$ cat config.mk
export PLATFORM = asap7
export DESIGN_NAME = hazard_forward_ctrl
export DESIGN_NICKNAME = d
export VERILOG_FILES = /design/src/rtl/hazard_forward_ctrl.sv
export SDC_FILE = /design/constraint.sdc
export NUM_CORES = 1
export LEC_CHECK = 0
export BUFFER_PORTS_ARGS = -buffer_cell BUFx2_ASAP7_75t_R
export CAP_MARGIN = 0
export CORE_MARGIN = 1
export CORE_UTILIZATION = 34
export CORNER = TC
export DETAILED_ROUTE_END_ITERATION = 10
export PLACE_DENSITY = 0.57
export SLEW_MARGIN = 25
export SYNTH_ARGS = -nofsm -noshare
export SYNTH_HDL_FRONTEND = slang
export SYNTH_SLANG_ARGS = --single-unit
$ cat constraint.sdc
# times in ps, capacitances in fF
create_clock -name clk -period 296 [get_ports clk]
set_clock_uncertainty 5 [all_clocks]
set_input_delay 44.4 -clock clk [delete_from_list [all_inputs] [get_ports clk]]
set_output_delay 44.4 -clock clk [all_outputs]
set_load 1 [all_outputs]
$ cat src/rtl/hazard_forward_ctrl.sv
// Load-use stall, branch flush and EX operand forwarding control for a 5-stage pipeline.
// Define HFU_STATS_EN to get saturating stall-cycle and flush counters.
module hazard_forward_ctrl #(
    parameter int AW       = 5,
    parameter int LOAD_LAT = 1
) (
    input  logic          clk,
    input  logic          rst_n,
    input  logic          id_valid,
    input  logic [AW-1:0] id_rs,
    input  logic [AW-1:0] id_rt,
    input  logic [AW-1:0] id_dst,
    input  logic          id_regwrite,
    input  logic          id_memread,
    input  logic          branch_taken,
    output logic          pc_write,
    output logic          if_id_write,
    output logic          id_ex_bubble,
    output logic          flush_if_id,
    output logic          flush_id_ex,
    output logic [1:0]    fwd_a,
    output logic [1:0]    fwd_b,
    output logic [15:0]   stall_cycles,
    output logic [15:0]   flush_count
);

    typedef struct packed {
        logic          valid;
        logic [AW-1:0] rs;
        logic [AW-1:0] rt;
        logic [AW-1:0] dst;
        logic          regwrite;
        logic          memread;
    } stage_t;

    typedef enum logic [1:0] {IDLE, STALL, FLUSH} state_t;

    localparam logic [1:0] CNT_INIT = 2'(LOAD_LAT - 1);

    stage_t     ex_reg, mem_reg, wb_reg;
    state_t     state_reg;
    logic [1:0] cnt_reg;
    logic       branch, hazard, stall;

    function automatic logic [1:0] fwd_sel(input logic [AW-1:0] src,
                                           input stage_t mem_s, input stage_t wb_s);
        if (mem_s.valid && mem_s.regwrite && mem_s.dst != '0 && mem_s.dst == src)
            return 2'b10;
        else if (wb_s.valid && wb_s.regwrite && wb_s.dst != '0 && wb_s.dst == src)
            return 2'b01;
        else
            return 2'b00;
    endfunction

    // A branch seen while reset is held must not disturb the reset output values.
    always_comb begin
        branch = branch_taken & rst_n;
        hazard = id_valid && ex_reg.valid && ex_reg.memread && ex_reg.dst != '0 &&
                 (ex_reg.dst == id_rs || ex_reg.dst == id_rt) && state_reg != FLUSH;
        stall  = !branch && ((state_reg == STALL && cnt_reg != 2'd0) || hazard);
        pc_write     = !stall;
        if_id_write  = !stall;
        id_ex_bubble = branch || stall;
        flush_if_id  = branch;
        flush_id_ex  = branch;
        fwd_a = ex_reg.valid ? fwd_sel(ex_reg.rs, mem_reg, wb_reg) : 2'b00;
        fwd_b = ex_reg.valid ? fwd_sel(ex_reg.rt, mem_reg, wb_reg) : 2'b00;
    end

    always_ff @(posedge clk or negedge rst_n) begin
        if (!rst_n) begin
            state_reg <= IDLE;
            cnt_reg   <= 2'd0;
        end else if (branch) begin
            state_reg <= FLUSH;
            cnt_reg   <= 2'd0;
        end else begin
            case (state_reg)
                IDLE: begin
                    if (hazard) begin
                        state_reg <= STALL;
                        cnt_reg   <= CNT_INIT;
                    end
                end
                STALL: begin
                    if (cnt_reg != 2'd0) begin
                        cnt_reg <= cnt_reg - 2'd1;
                    end else if (hazard) begin
                        cnt_reg <= CNT_INIT;
                    end else begin
                        state_reg <= IDLE;
                    end
                end
                default: state_reg <= IDLE;
            endcase
        end
    end

    always_ff @(posedge clk or negedge rst_n) begin
        if (!rst_n) begin
            ex_reg  <= '0;
            mem_reg <= '0;
            wb_reg  <= '0;
        end else begin
            ex_reg  <= id_ex_bubble ? '0 :
                       {id_valid, id_rs, id_rt, id_dst, id_regwrite, id_memread};
            mem_reg <= ex_reg;
            wb_reg  <= mem_reg;
        end
    end

    // WB only ever sources a forward, so its source fields are carried but not read.
    logic unused_wb;
    assign unused_wb = ^{wb_reg.rs, wb_reg.rt, wb_reg.memread};

`ifdef HFU_STATS_EN
    logic [15:0] stall_cycles_reg, flush_count_reg;

    always_ff @(posedge clk or negedge rst_n) begin
        if (!rst_n) begin
            stall_cycles_reg <= 16'd0;
            flush_count_reg  <= 16'd0;
        end else begin
            if (!pc_write && stall_cycles_reg != 16'hFFFF)
                stall_cycles_reg <= stall_cycles_reg + 16'd1;
            if (branch && flush_count_reg != 16'hFFFF)
                flush_count_reg <= flush_count_reg + 16'd1;
        end
    end

    assign stall_cycles = stall_cycles_reg;
    assign flush_count  = flush_count_reg;
`else
    assign stall_cycles = 16'd0;
    assign flush_count  = 16'd0;
`endif

endmodule

# Word level (Yosys, flattened, before mapping)
# Index checks and enable logic that the tools add are counted.
word_totals:
  word_cells: 70
  register_bits: 36
  inputBits: 21
  out_inout_bits: 41
classes:
  muxes: 16
  n_addsub: 1
  n_bitwise: 1
  reduce_logical: 27
  n_eq_ne: 11
op_table:
  columns: ["cell", "n"]
  rows:
  - ["== test 5 bit", 6]
  - ["2-to-1 mux 2 bit", 11]
  - ["2-to-1 mux 18 bit", 1]
  - ["logical AND 1 bit", 15]
  - ["nonzero test 5 bit", 3]
  - ["inequality test 3 bit, second input constant", 3]
  - ["one-hot mux 2 bit (2 select lines)", 2]
  - ["logical OR 1 bit", 3]
  - ["AND reduction 3 bit", 1]
  - ["nonzero test 3 bit", 1]
  - ["== test 2 x 1 -> 1 bit, second input constant", 1]
  - ["zero test 1 bit", 2]
  - ["zero test 2 bit", 1]
  - ["2-to-1 mux 1 bit", 2]
  - ["inequality test 2 bit, second input constant", 1]
  - ["nonzero test 2 bit", 1]
  - ["subtractor 2 x 1 -> 2 bit, second input constant", 1]
  - ["AND 1 bit", 1]

# Logic depth before layout (Yosys ltp)
# Gate-level depths: netlist of the first run.
depth:
  depth_word: 9
  mapped_depth: 6
  mapped_depth_nobuf: 4

# Worst setup path after synthesis of the first run
# Ideal clock, no wire load.
synth_path:
  path_type: "register -> output"
  from: "reg ex_reg[4] (netlist bit)"
  to: "out pc_write"
  arrival_ps: 271.0
  setup_slack_ps: -24.4
  required_ps: 246.6
  stages_incl_launch_ff: 7
  path_buffers: 2
  path_cell_list: "DFFASRHQNx1 XNOR2x2 OR5x1 AO221x1 BUFx6f AO21x1 BUFx2"
synth_between:
  elab_chain_len: 7
  elab_cells_between_ends: 10
synth_lines:
  columns: ["item", "line", "rtl"]
  rows:
  - ["from (decl)", "40", "stage_t ex_reg, mem_reg, wb_reg;"]
  - ["from (signal assigned)", "105", "ex_reg <= id_ex_bubble ? '0 :"]
  - ["== test 5 bit / nonzero test 5 bit (equally long branches)", "59, 58", null]
  - ["logical OR 1 bit / logical AND 1 bit (equally long branches)", "59, 58", null]
  - ["logical AND 1 bit (*)", "58", "hazard = id_valid && ex_reg.valid && ex_reg.memread && ex_reg.dst != '0 &&"]
  - ["logical AND 1 bit (*)", "59", "(ex_reg.dst == id_rs || ex_reg.dst == id_rt) && state_reg != FLUSH;"]
  - ["logical OR 1 bit (*)", "60", "stall = !branch && ((state_reg == STALL && cnt_reg != 2'd0) || hazard);"]
  - ["logical AND 1 bit (*)", "60", null]
  - ["zero test 1 bit (*)", null, null]
  - ["to (decl)", "16", "output logic pc_write,"]
# Mark *: on every way between the ends. The rest lies on a longest branch, timed or not.

# Worst setup path after layout of the first run
layout_path:
  from: "reg ex_reg[2] (netlist bit)"
  to: "out if_id_write"
layout_between:
  elab_chain_len: 7
  elab_cells_between_ends: 10
layout_lines:
  columns: ["item", "line", "rtl"]
  rows:
  - ["== test 5 bit / nonzero test 5 bit (equally long branches)", "59, 58", null]
  - ["logical OR 1 bit / logical AND 1 bit (equally long branches)", "59, 58", null]
  - ["logical AND 1 bit (*)", "58", null]
  - ["logical AND 1 bit (*)", "59", null]
  - ["logical OR 1 bit (*)", "60", null]
  - ["logical AND 1 bit (*)", "60", null]
  - ["zero test 1 bit (*)", "62", "if_id_write = !stall;"]
  - ["to (decl)", "17", "output logic if_id_write,"]
# Marks and branches as above.

==> results of run 1 <==
## layout make-up
class                           count  area, um^2  share of cell area
Timing Repair Buffer               61        4.72               0.132
Tie cell                           68        2.97              0.0832
Multi-Input combinational cell     86        10.8               0.302
Clock buffer                        7       0.714              0.0200
Inverter                           21       0.919              0.0257
Sequential cell                    36        13.6               0.382
Clock inverter                      1      0.0729             0.00204
Tap cell                           66        1.92              0.0538
## kinds of logic (layout without fill, tap and decap cells)
family / Yosys count / in the layout / share of synthesized area
and+or+nand+nor: 48 / 48 / 0.176
DFF: 36 / 36 / 0.480
buffers and inverters: 61 / 90 / 0.138
xor gates and xnor gates: 30 / 30 / 0.171
other: 2 / 68 / 0.00308
AOI/OAI and AO/OA: 8 / 8 / 0.0323
## metrics by stage
stage / total power, uW / TNS (ps) / setup WS [ps] / hold slack [ps] / utilization
after CTS: 270 / -311 / -67.6 / 0.129 / 0.437
final: 271 / -289 / -64.1 / 9.80 / 0.442
after floorplan: 171 / -26.3 / -23.7 / 18.2 / -
after global routing: 279 / -365 / -73.8 / 7.95 / 0.442
after detailed placement: 178 / -8.70 / -4.39 / 42.4 / 0.409
after global placement: 178 / -5.12 / -2.58 / 42.2 / 0.409
## per-layer routing
metal  up-vias  routed length, um
M1         692                  -
M2         968                176
M3          94                248
M4          40                 48
M5           0                 33
M6           0                  0
M7           -                  0
## worst paths after layout
| kind | slack, ps | end | startpoint | cells past startpoint |
|---|---|---|---|---|
| worst max-delay path | -64 | if_id_write | ex_reg[2] | 5 |
| worst min-delay path | 10 | cnt_reg[1] | branch_taken | 3 |
| worst max register to register | 9 | ex_reg[7] | ex_reg[6] | 5 |
| worst min register to register | 35 | mem_reg[1] | ex_reg[1] | 1 |
| max in group asynchronous | 236 | state_reg[0] | rst_n | 2 |
| min in group asynchronous | 14 | ex_reg[2] | rst_n | 2 |
## worst max-delay path, cell delays in order, from the launching register on
cell	delay (ps)
DFFASRHQNx1	78
XNOR2x2	41
OR5x1	47
AO221x1	42
AO21x1	28
BUFx2	21
## cell usage in the layout (no fill, tap or decap), drive strengths merged
master      n
BUF        68
DFFASRHQN  36
TIEHI      36
TIELO      32
AND4       23
INV        22
XNOR2      20
XOR2       10
OR3         5
NOR2        5
AND5        3
OR4         3
AO21        3
NAND2       2
OR5         2
AND3        2
AO221       1
AND2        1
NAND3       1
NOR3        1
AOI211      1
OA21        1
AOI21       1
OA211       1
## timing repair
action / in CTS / in global routing
hold endpoints to repair: 14 / 4
hold buffers: 14 / 4
resized for setup: 5 / 0
setup buffers: 4 / 2
gates cloned: 0 / 0
pin swaps: 10 / 8
endpoints found under the setup margin: 7 / 7
## power by group through the flow
| stage | registers (uW) | clock network (uW) | logic (uW) |
|---|---|---|---|
| finish | 123 | 89.1 | 58.7 |
| global route | 124 | 94.0 | 61.8 |
| CTS | 123 | 90.4 | 56.9 |
| detailed placement | 127 | 0 | 51.6 |
| global placement | 127 | 0 | 51.5 |
| floorplan | 125 | 0 | 45.8 |
==> results.ini, run 1 <==
[place]
port_buffers = 29
place.gp.congestion = 0.556
dp_cells = 314
placed_area_um2 = 33.1
dp_hpwl_um = 409

[sta]
fmax_mhz = 2780
slew_headroom = 0.660
finalSetupViolCount = 7
setup_ws_ps = -64.1
finalCritPeriodShare = 1.22
post-route-min-period_ps = 360
hold_viol_final = 0
rsz0062_at_grt = true
maxSlewViolCount = 0
tightest_slew_ps = 109

[synthesis]
yosysSeqAreaShare = 0.480
synth_top_area_frac = 0.480
yosys_warnings = 1
synth.top_cells.by_area = DFFASRHQNx1 (48%), BUFx2 (9.7%), XNOR2x2 (9.0%)
syn_area_um2 = 28.4
yosys.area.top_type = DFFASRHQNx1
avgSynthCellArea_um2 = 0.154
yosys.cell_count.top_type = BUFx2
ys_types = 28
synth_async_sr_flop_share = 1.00
synth-seq-cells = 36
syn_inst = 185
synthTopCellsByCount = BUFx2 (38), DFFASRHQNx1 (36), INVx1 (21)
synth_ff_type = DFFASRHQNx1

[power]
p_switching_uw = 81.5
clockPowerShare = 0.329
sw_frac_of_total = 0.301
p_comb_frac = 0.217
internal_power_uw = 189
seq_power_share = 0.454
vdd_ir_drop_max_uv = 1920
power_density_nw_per_um2 = 7570
p_leak_uw = 0.0220

[layout]
layout.nets = 300
diodes = 0
fillers = 466
design_area_um2 = 35.8
drive_gt1_frac = 0.382
syn_to_final_growth_pct = 25.7
final-instance-count-excl-fill = 346
largest_register_ffs = 18

[route]
wirelength_um = 507
firstDrtPassIters = 4
vias = 1794
drtAntennaViolNets = 0
via_per_inst = 5.18
drt_iter0_drc = 14
wire_per_inst_um = 1.47
drcViolationCount = 0

[clocking]
ctsHtreeMaxLevel = 2
clkTransAtPathRegs_ps = 34
clock_sinks = 36
clk_path_buf_depth = 2
cts-root-buf = BUFx2
cts_tree = done
cts_buffers = 5
clock_latency_ps = 53

[worst_setup_path]
critical_path_class = reg2out
cp.arrival_ps = 311
endpoint_kind = output port
path_max_fanout = 4
start_kind = flop
worstPathRequired_ps = 247

[global_routing]
grt_overflow = 0
grt_use_m2 = 0.0983
grt_pass1_vias = 1835
top_usage_layer = M3
grt_first_pass_wirelength_um = 816
track_usage = 0.0521
grt_max_degree = 38
grt_util_m3 = 0.104
grtUsagem4 = 0.0278

[job]
maxCapViolCount = 0

[min_path]
hp-class = in2reg

[die]
initial_utilization = 0.352
rows = 33
die-width_um = 11.1
dieArea_um2 = 124
core-area_um2 = 80.8
die_h_um = 11.1
io_pins = 62

[outcome]
violations = setup timing
status = complete, but fails checks

Power figures use the tool's default switching activity.
==> run 2, diff against run 1 <==
--- a/config.mk
+++ b/config.mk
@@ -11,6 +11,7 @@
 export CORE_UTILIZATION = 34
 export CORNER = TC
 export DETAILED_ROUTE_END_ITERATION = 10
+export MAX_ROUTING_LAYER = M5
 export PLACE_DENSITY = 0.57
 export SLEW_MARGIN = 25
 export SYNTH_ARGS = -nofsm -noshare
==> run 2 against run 1 <==
Largest cell class unchanged. Register-to-register slack hardly changed. Sequential cell count stayed put. Combinational power is 0.7% lower. Critical path type unchanged. Critical path depth stayed put. Clock-buffer cell count is 1 higher. First-iteration DRC count is 86% lower. Non-clock buffer count is 1 lower. The flow still finishes with violations (setup timing).
==> results.ini, run 2 (same netlist as run 1, synthesis figures left out) <==
[outcome]
status = complete, but fails checks
violations = setup timing

[place]
port_buffers = 29
dp_hpwl_um = 408
place.gp.congestion = 0.590
place_ws_ps = -4.66

[layout]
largest_register_ffs = 18
final_cell_mix = BUFx2 (46), DFFASRHQNx1 (36), TIEHIx1 (36)
diodes = 0
final_common_cell = BUFx2
layout.nets = 299
syn_to_final_growth_pct = 26.0
drive_gt1_frac = 0.380

[sta]
finalCritPeriodShare = 1.22
post-route-min-period_ps = 360
hold_viol_final = 0
maxSlewViolCount = 0
tightest_slew_ps = 109
setup_ws_ps = -64.0
finalSetupViolCount = 7
fmax_mhz = 2780
final.setup.tns_ps = -295
rsz0062_at_grt = true
slew_headroom = 0.658

[power]
p_switching_uw = 81.0
p_comb_frac = 0.204
sw_frac_of_total = 0.284
seq_power_share = 0.431
power_density_nw_per_um2 = 7960
power_uw = 285
vdd_ir_drop_max_uv = 2520
clockPowerShare = 0.365
internal_power_uw = 204
p_leak_uw = 0.0223

[clocking]
clock_latency_ps = 52
clkTransAtPathRegs_ps = 32
cts_buffers = 5
cts-root-buf = BUFx2
clk_path_buf_depth = 2
clock_sinks = 36
ctsHtreeMaxLevel = 2
cts_tree = done

[worst_setup_path]
r2r-start = ex_reg[6]
endpoint_kind = output port
cp.arrival_ps = 311
critical_path_class = reg2out
cp-startpoint = ex_reg[2]
crit_end = if_id_write
worstPathRequired_ps = 247
path_max_fanout = 4
ff2ff_path_depth = 5
r2r-end = ex_reg[2]
regToRegSetupSlack_ps = 8
start_kind = flop

[die]
die-width_um = 11.1
die_h_um = 11.1
dieArea_um2 = 124
rows = 33
core-area_um2 = 80.8
io_pins = 62
initial_utilization = 0.352

[global_routing]
grt_overflow = 0
grt_first_pass_wirelength_um = 803
grt_pass1_vias = 1769
grt_max_degree = 38
track_usage = 0.0665

[route]
drcViolationCount = 0
firstDrtPassIters = 4
drt_iter0_drc = 2
wl_m3_um = 257
wirelength_um = 517
wire_per_inst_um = 1.50
m2Wirelength_um = 187
via_per_inst = 5.26
wl_m4_um = 38
drtAntennaViolNets = 0
vias = 1815

[job]
maxCapViolCount = 0

[min_path]
hp-class = in2reg

==> run 2: cell count changes in the layout (fill, tap and decap cells not counted), sizes merged <==
cell and change:
INV -1
==> run 2: final cells by class <==
cell class                 count  area, um^2
timing repair buffer          60        4.65
fill                         456        45.0
clock buffer                   8       0.948
sequential                    36        13.6
tie                           68        2.97
tap                           66        1.92
multi-input combinational     86        10.8
inverter                      21       0.919
==> run 2: layer usage <==
metal	up-vias	global-route usage	part of all wire
M2	986	0.102	0.36
M7	-	-	0
M1	692	-	-
M3	97	0.103	0.50
M6	0	-	0
M4	40	0.0212	0.074
M5	0	0.0241	0.064
==> run 2: how the worst min path moves through the flow <==
stage	depth (start not counted)	slack (ps)	end	start
after floorplan	0	18	cnt_reg[0]	rst_n
after global placement	1	42	mem_reg[1]	ex_reg[1]
after detailed placement	1	42	mem_reg[1]	ex_reg[1]
after CTS	2	0.1	ex_reg[15]	id_rs[3]
after global routing	2	0.1	ex_reg[9]	id_rt[2]
final	2	2	ex_reg[9]	id_rt[2]
==> run 2: per-stage QoR <==
| step | hold slack, ps | std cells | utilization | cell area, um^2 |
|---|---|---|---|---|
| 6_report | 2.21 | 345 | 0.444 | 35.9 |
| 5_1_grt | 0.104 | 345 | 0.444 | 35.9 |
| 4_1_cts | 0.107 | 336 | 0.435 | 35.2 |
| 3_5_place_dp | 42.4 | 314 | 0.409 | 33.1 |
| 3_3_place_gp | 42.2 | 314 | 0.409 | 33.1 |
| 2_1_floorplan | 18.2 | 251 | - | 31.3 |
==> run 2: repair_timing <==
item	in CTS	in global routing
setup buffers	3	3
pin swaps	6	4
gates resized for setup	5	0
endpoints found under the hold margin	11	6
hold buffers	11	6
cloned	0	0
setup endpoints to repair	7	8
==> run 2: power by group through the flow <==
| stage | Sequential [uW] | Clock [uW] | Combinational [uW] |
|---|---|---|---|
| 6_report | 123 | 104 | 58.3 |
| 5_1_grt | 124 | 109 | 61.4 |
| 4_1_cts | 123 | 105 | 55.7 |
| 3_5_place_dp | 127 | 0 | 51.6 |
| 3_3_place_gp | 127 | 0 | 51.5 |
| 2_1_floorplan | 125 | 0 | 45.8 |
==> run 2: worst max-delay path, cell delays in order (launching register included) <==
cell and delay [ps]:
DFFASRHQNx1 78, XNOR2x2 41, OR5x1 48, AO221x1 43, AO21x1 28, BUFx2 21
==> run 3, diff against run 2 <==
--- a/config.mk
+++ b/config.mk
@@ -12,7 +12,7 @@
 export CORNER = TC
 export DETAILED_ROUTE_END_ITERATION = 10
 export MAX_ROUTING_LAYER = M5
-export PLACE_DENSITY = 0.57
+export PLACE_DENSITY = 0.59
 export SLEW_MARGIN = 25
 export SYNTH_ARGS = -nofsm -noshare
 export SYNTH_HDL_FRONTEND = slang
==> run 3 against run 2 <==
The flow still finishes with violations (setup timing). Global-route usage down 0.13 points. First-iteration DRC count rose to 11 times the previous value. Sequential share of layout area up 0.23 points. Sequential cell count unchanged. Die area unchanged.
==> results.ini, run 3 (same netlist as run 1, synthesis figures left out) <==
[worst_setup_path]
r2r-start = ex_reg[6]
ff2ff_path_depth = 5
critPathSlowestCell = DFFASRHQNx1
endpoint_kind = output port
path_cells = XNOR2x2, OR5x1, AO221x2, AO21x1, BUFx2
r2r-end = ex_reg[2]
worstPathRequired_ps = 247
critPathBufInv = 1
critical_path_class = reg2out
start_kind = flop
critical_path.max_stage_delay_ps = 77
path_max_fanout = 4
cp.arrival_ps = 310
regToRegSetupSlack_ps = 14
cp_top_family = flip-flops

[job]
maxCapViolCount = 0

[clocking]
cts-root-buf = BUFx2
clk_path_buf_depth = 2
cts_buffers = 5
clock_sinks = 36
clkTransAtPathRegs_ps = 35
clock_latency_ps = 53
ctsHtreeMaxLevel = 2
cts_tree = done

[route]
via_per_inst = 5.16
drtAntennaViolNets = 0
vias = 1781
firstDrtPassIters = 2
drt_iter0_drc = 21
wire_per_inst_um = 1.41
wirelength_um = 488
drcViolationCount = 0

[power]
power_uw = 265
sw_frac_of_total = 0.313
vdd_ir_drop_max_uv = 2140
clockPowerShare = 0.318
seq_power_share = 0.463
p_leak_uw = 0.0219
power_density_nw_per_um2 = 7440
p_comb_frac = 0.219
internal_power_uw = 182
p_switching_uw = 83.1

[min_path]
hp-start = branch_taken
min_path_cells = 3
hp-class = in2reg
hold_end = cnt_reg[1]

[sta]
fmax_mhz = 2780
whs_ps = 7.87
setup_ws_ps = -63.5
finalSetupViolCount = 7
rsz0062_at_grt = true
hold_viol_final = 0
slew_headroom = 0.654
tightest_slew_ps = 111
maxSlewViolCount = 0
post-route-min-period_ps = 360
finalCritPeriodShare = 1.21
final.setup.tns_ps = -278

[die]
die-width_um = 11.1
core-area_um2 = 80.8
io_pins = 62
dieArea_um2 = 124
initial_utilization = 0.352
rows = 33
die_h_um = 11.1

[layout]
largest_register_ffs = 18
layout.nets = 299
drive_gt1_frac = 0.384
syn_to_final_growth_pct = 25.3
diodes = 0
fillers = 419
final_common_cell = BUFx2
final_cell_mix = BUFx2 (47), DFFASRHQNx1 (36), TIEHIx1 (36)
design_area_um2 = 35.6

[place]
port_buffers = 29
placed_area_um2 = 33.1
dp_hpwl_um = 401
place.gp.congestion = 0.587
place_ws_ps = -4.06

[outcome]
violations = setup timing
status = complete, but fails checks

[global_routing]
grt_overflow = 0
track_usage = 0.0652
grt_pass1_vias = 1731
grt_first_pass_wirelength_um = 790
grt_max_degree = 38

## run 3: worst max path at each step
stage               slack, ps        to       from  depth (start not counted)
floorplan                 -24  pc_write  ex_reg[2]                          6
global placement           -2  pc_write  ex_reg[4]                          5
detailed placement         -4  pc_write  ex_reg[4]                          5
CTS                       -68  pc_write  ex_reg[4]                          5
global route              -75  pc_write  ex_reg[4]                          5
finish                    -64  pc_write  ex_reg[4]                          5
## run 3: worst min-delay path: cells and delay by family
family	cells	cell delay, ps
buffers and inverters	1	15
AO/OA/AOI/OAI	2	26
## run 3: per-stage QoR
| step | util | std cells |
|---|---|---|
| after floorplan | - | 251 |
| after global placement | 0.409 | 314 |
| after detailed placement | 0.409 | 314 |
| after CTS | 0.439 | 343 |
| after global routing | 0.441 | 345 |
| final | 0.441 | 345 |
## run 3: layout make-up
class	instances	area [um^2]	share of cell area
clock buffer	6	0.569	0.0160
clock inverter	2	0.160	0.00450
inverter	21	0.919	0.0258
multi-input combinational	86	10.8	0.303
sequential	36	13.6	0.383
tap	66	1.92	0.0540
tie	68	2.97	0.0835
timing repair buffer	60	4.64	0.130
## run 3: power by group through the flow
stage          Clock (uW)  Combinational, uW  Sequential, uW
2_1_floorplan           0               45.8             125
3_3_place_gp            0               51.4             127
3_5_place_dp            0               51.4             127
4_1_cts              86.0               57.3             123
5_1_grt              89.5               61.2             124
6_report             84.3               58.2             123
## run 3: routing by layer
metal  GRT usage  vias up  wire [um]  share of wire
M1             -      691          -              -
M2        0.0995      955        181           0.37
M3         0.101       94        236           0.48
M4        0.0212       41         36          0.074
M5        0.0241        0         34          0.070
M6             -        0          0              0
M7             -        -          0              0
## run 3: what timing repair did
| action | CTS | global route |
|---|---|---|
| hold endpoints to repair | 17 | 1 |
| resized for setup | 5 | 1 |
| hold buffers | 17 | 1 |
| pin swaps | 11 | 4 |
| setup buffers | 4 | 1 |
| setup endpoints to repair | 7 | 11 |
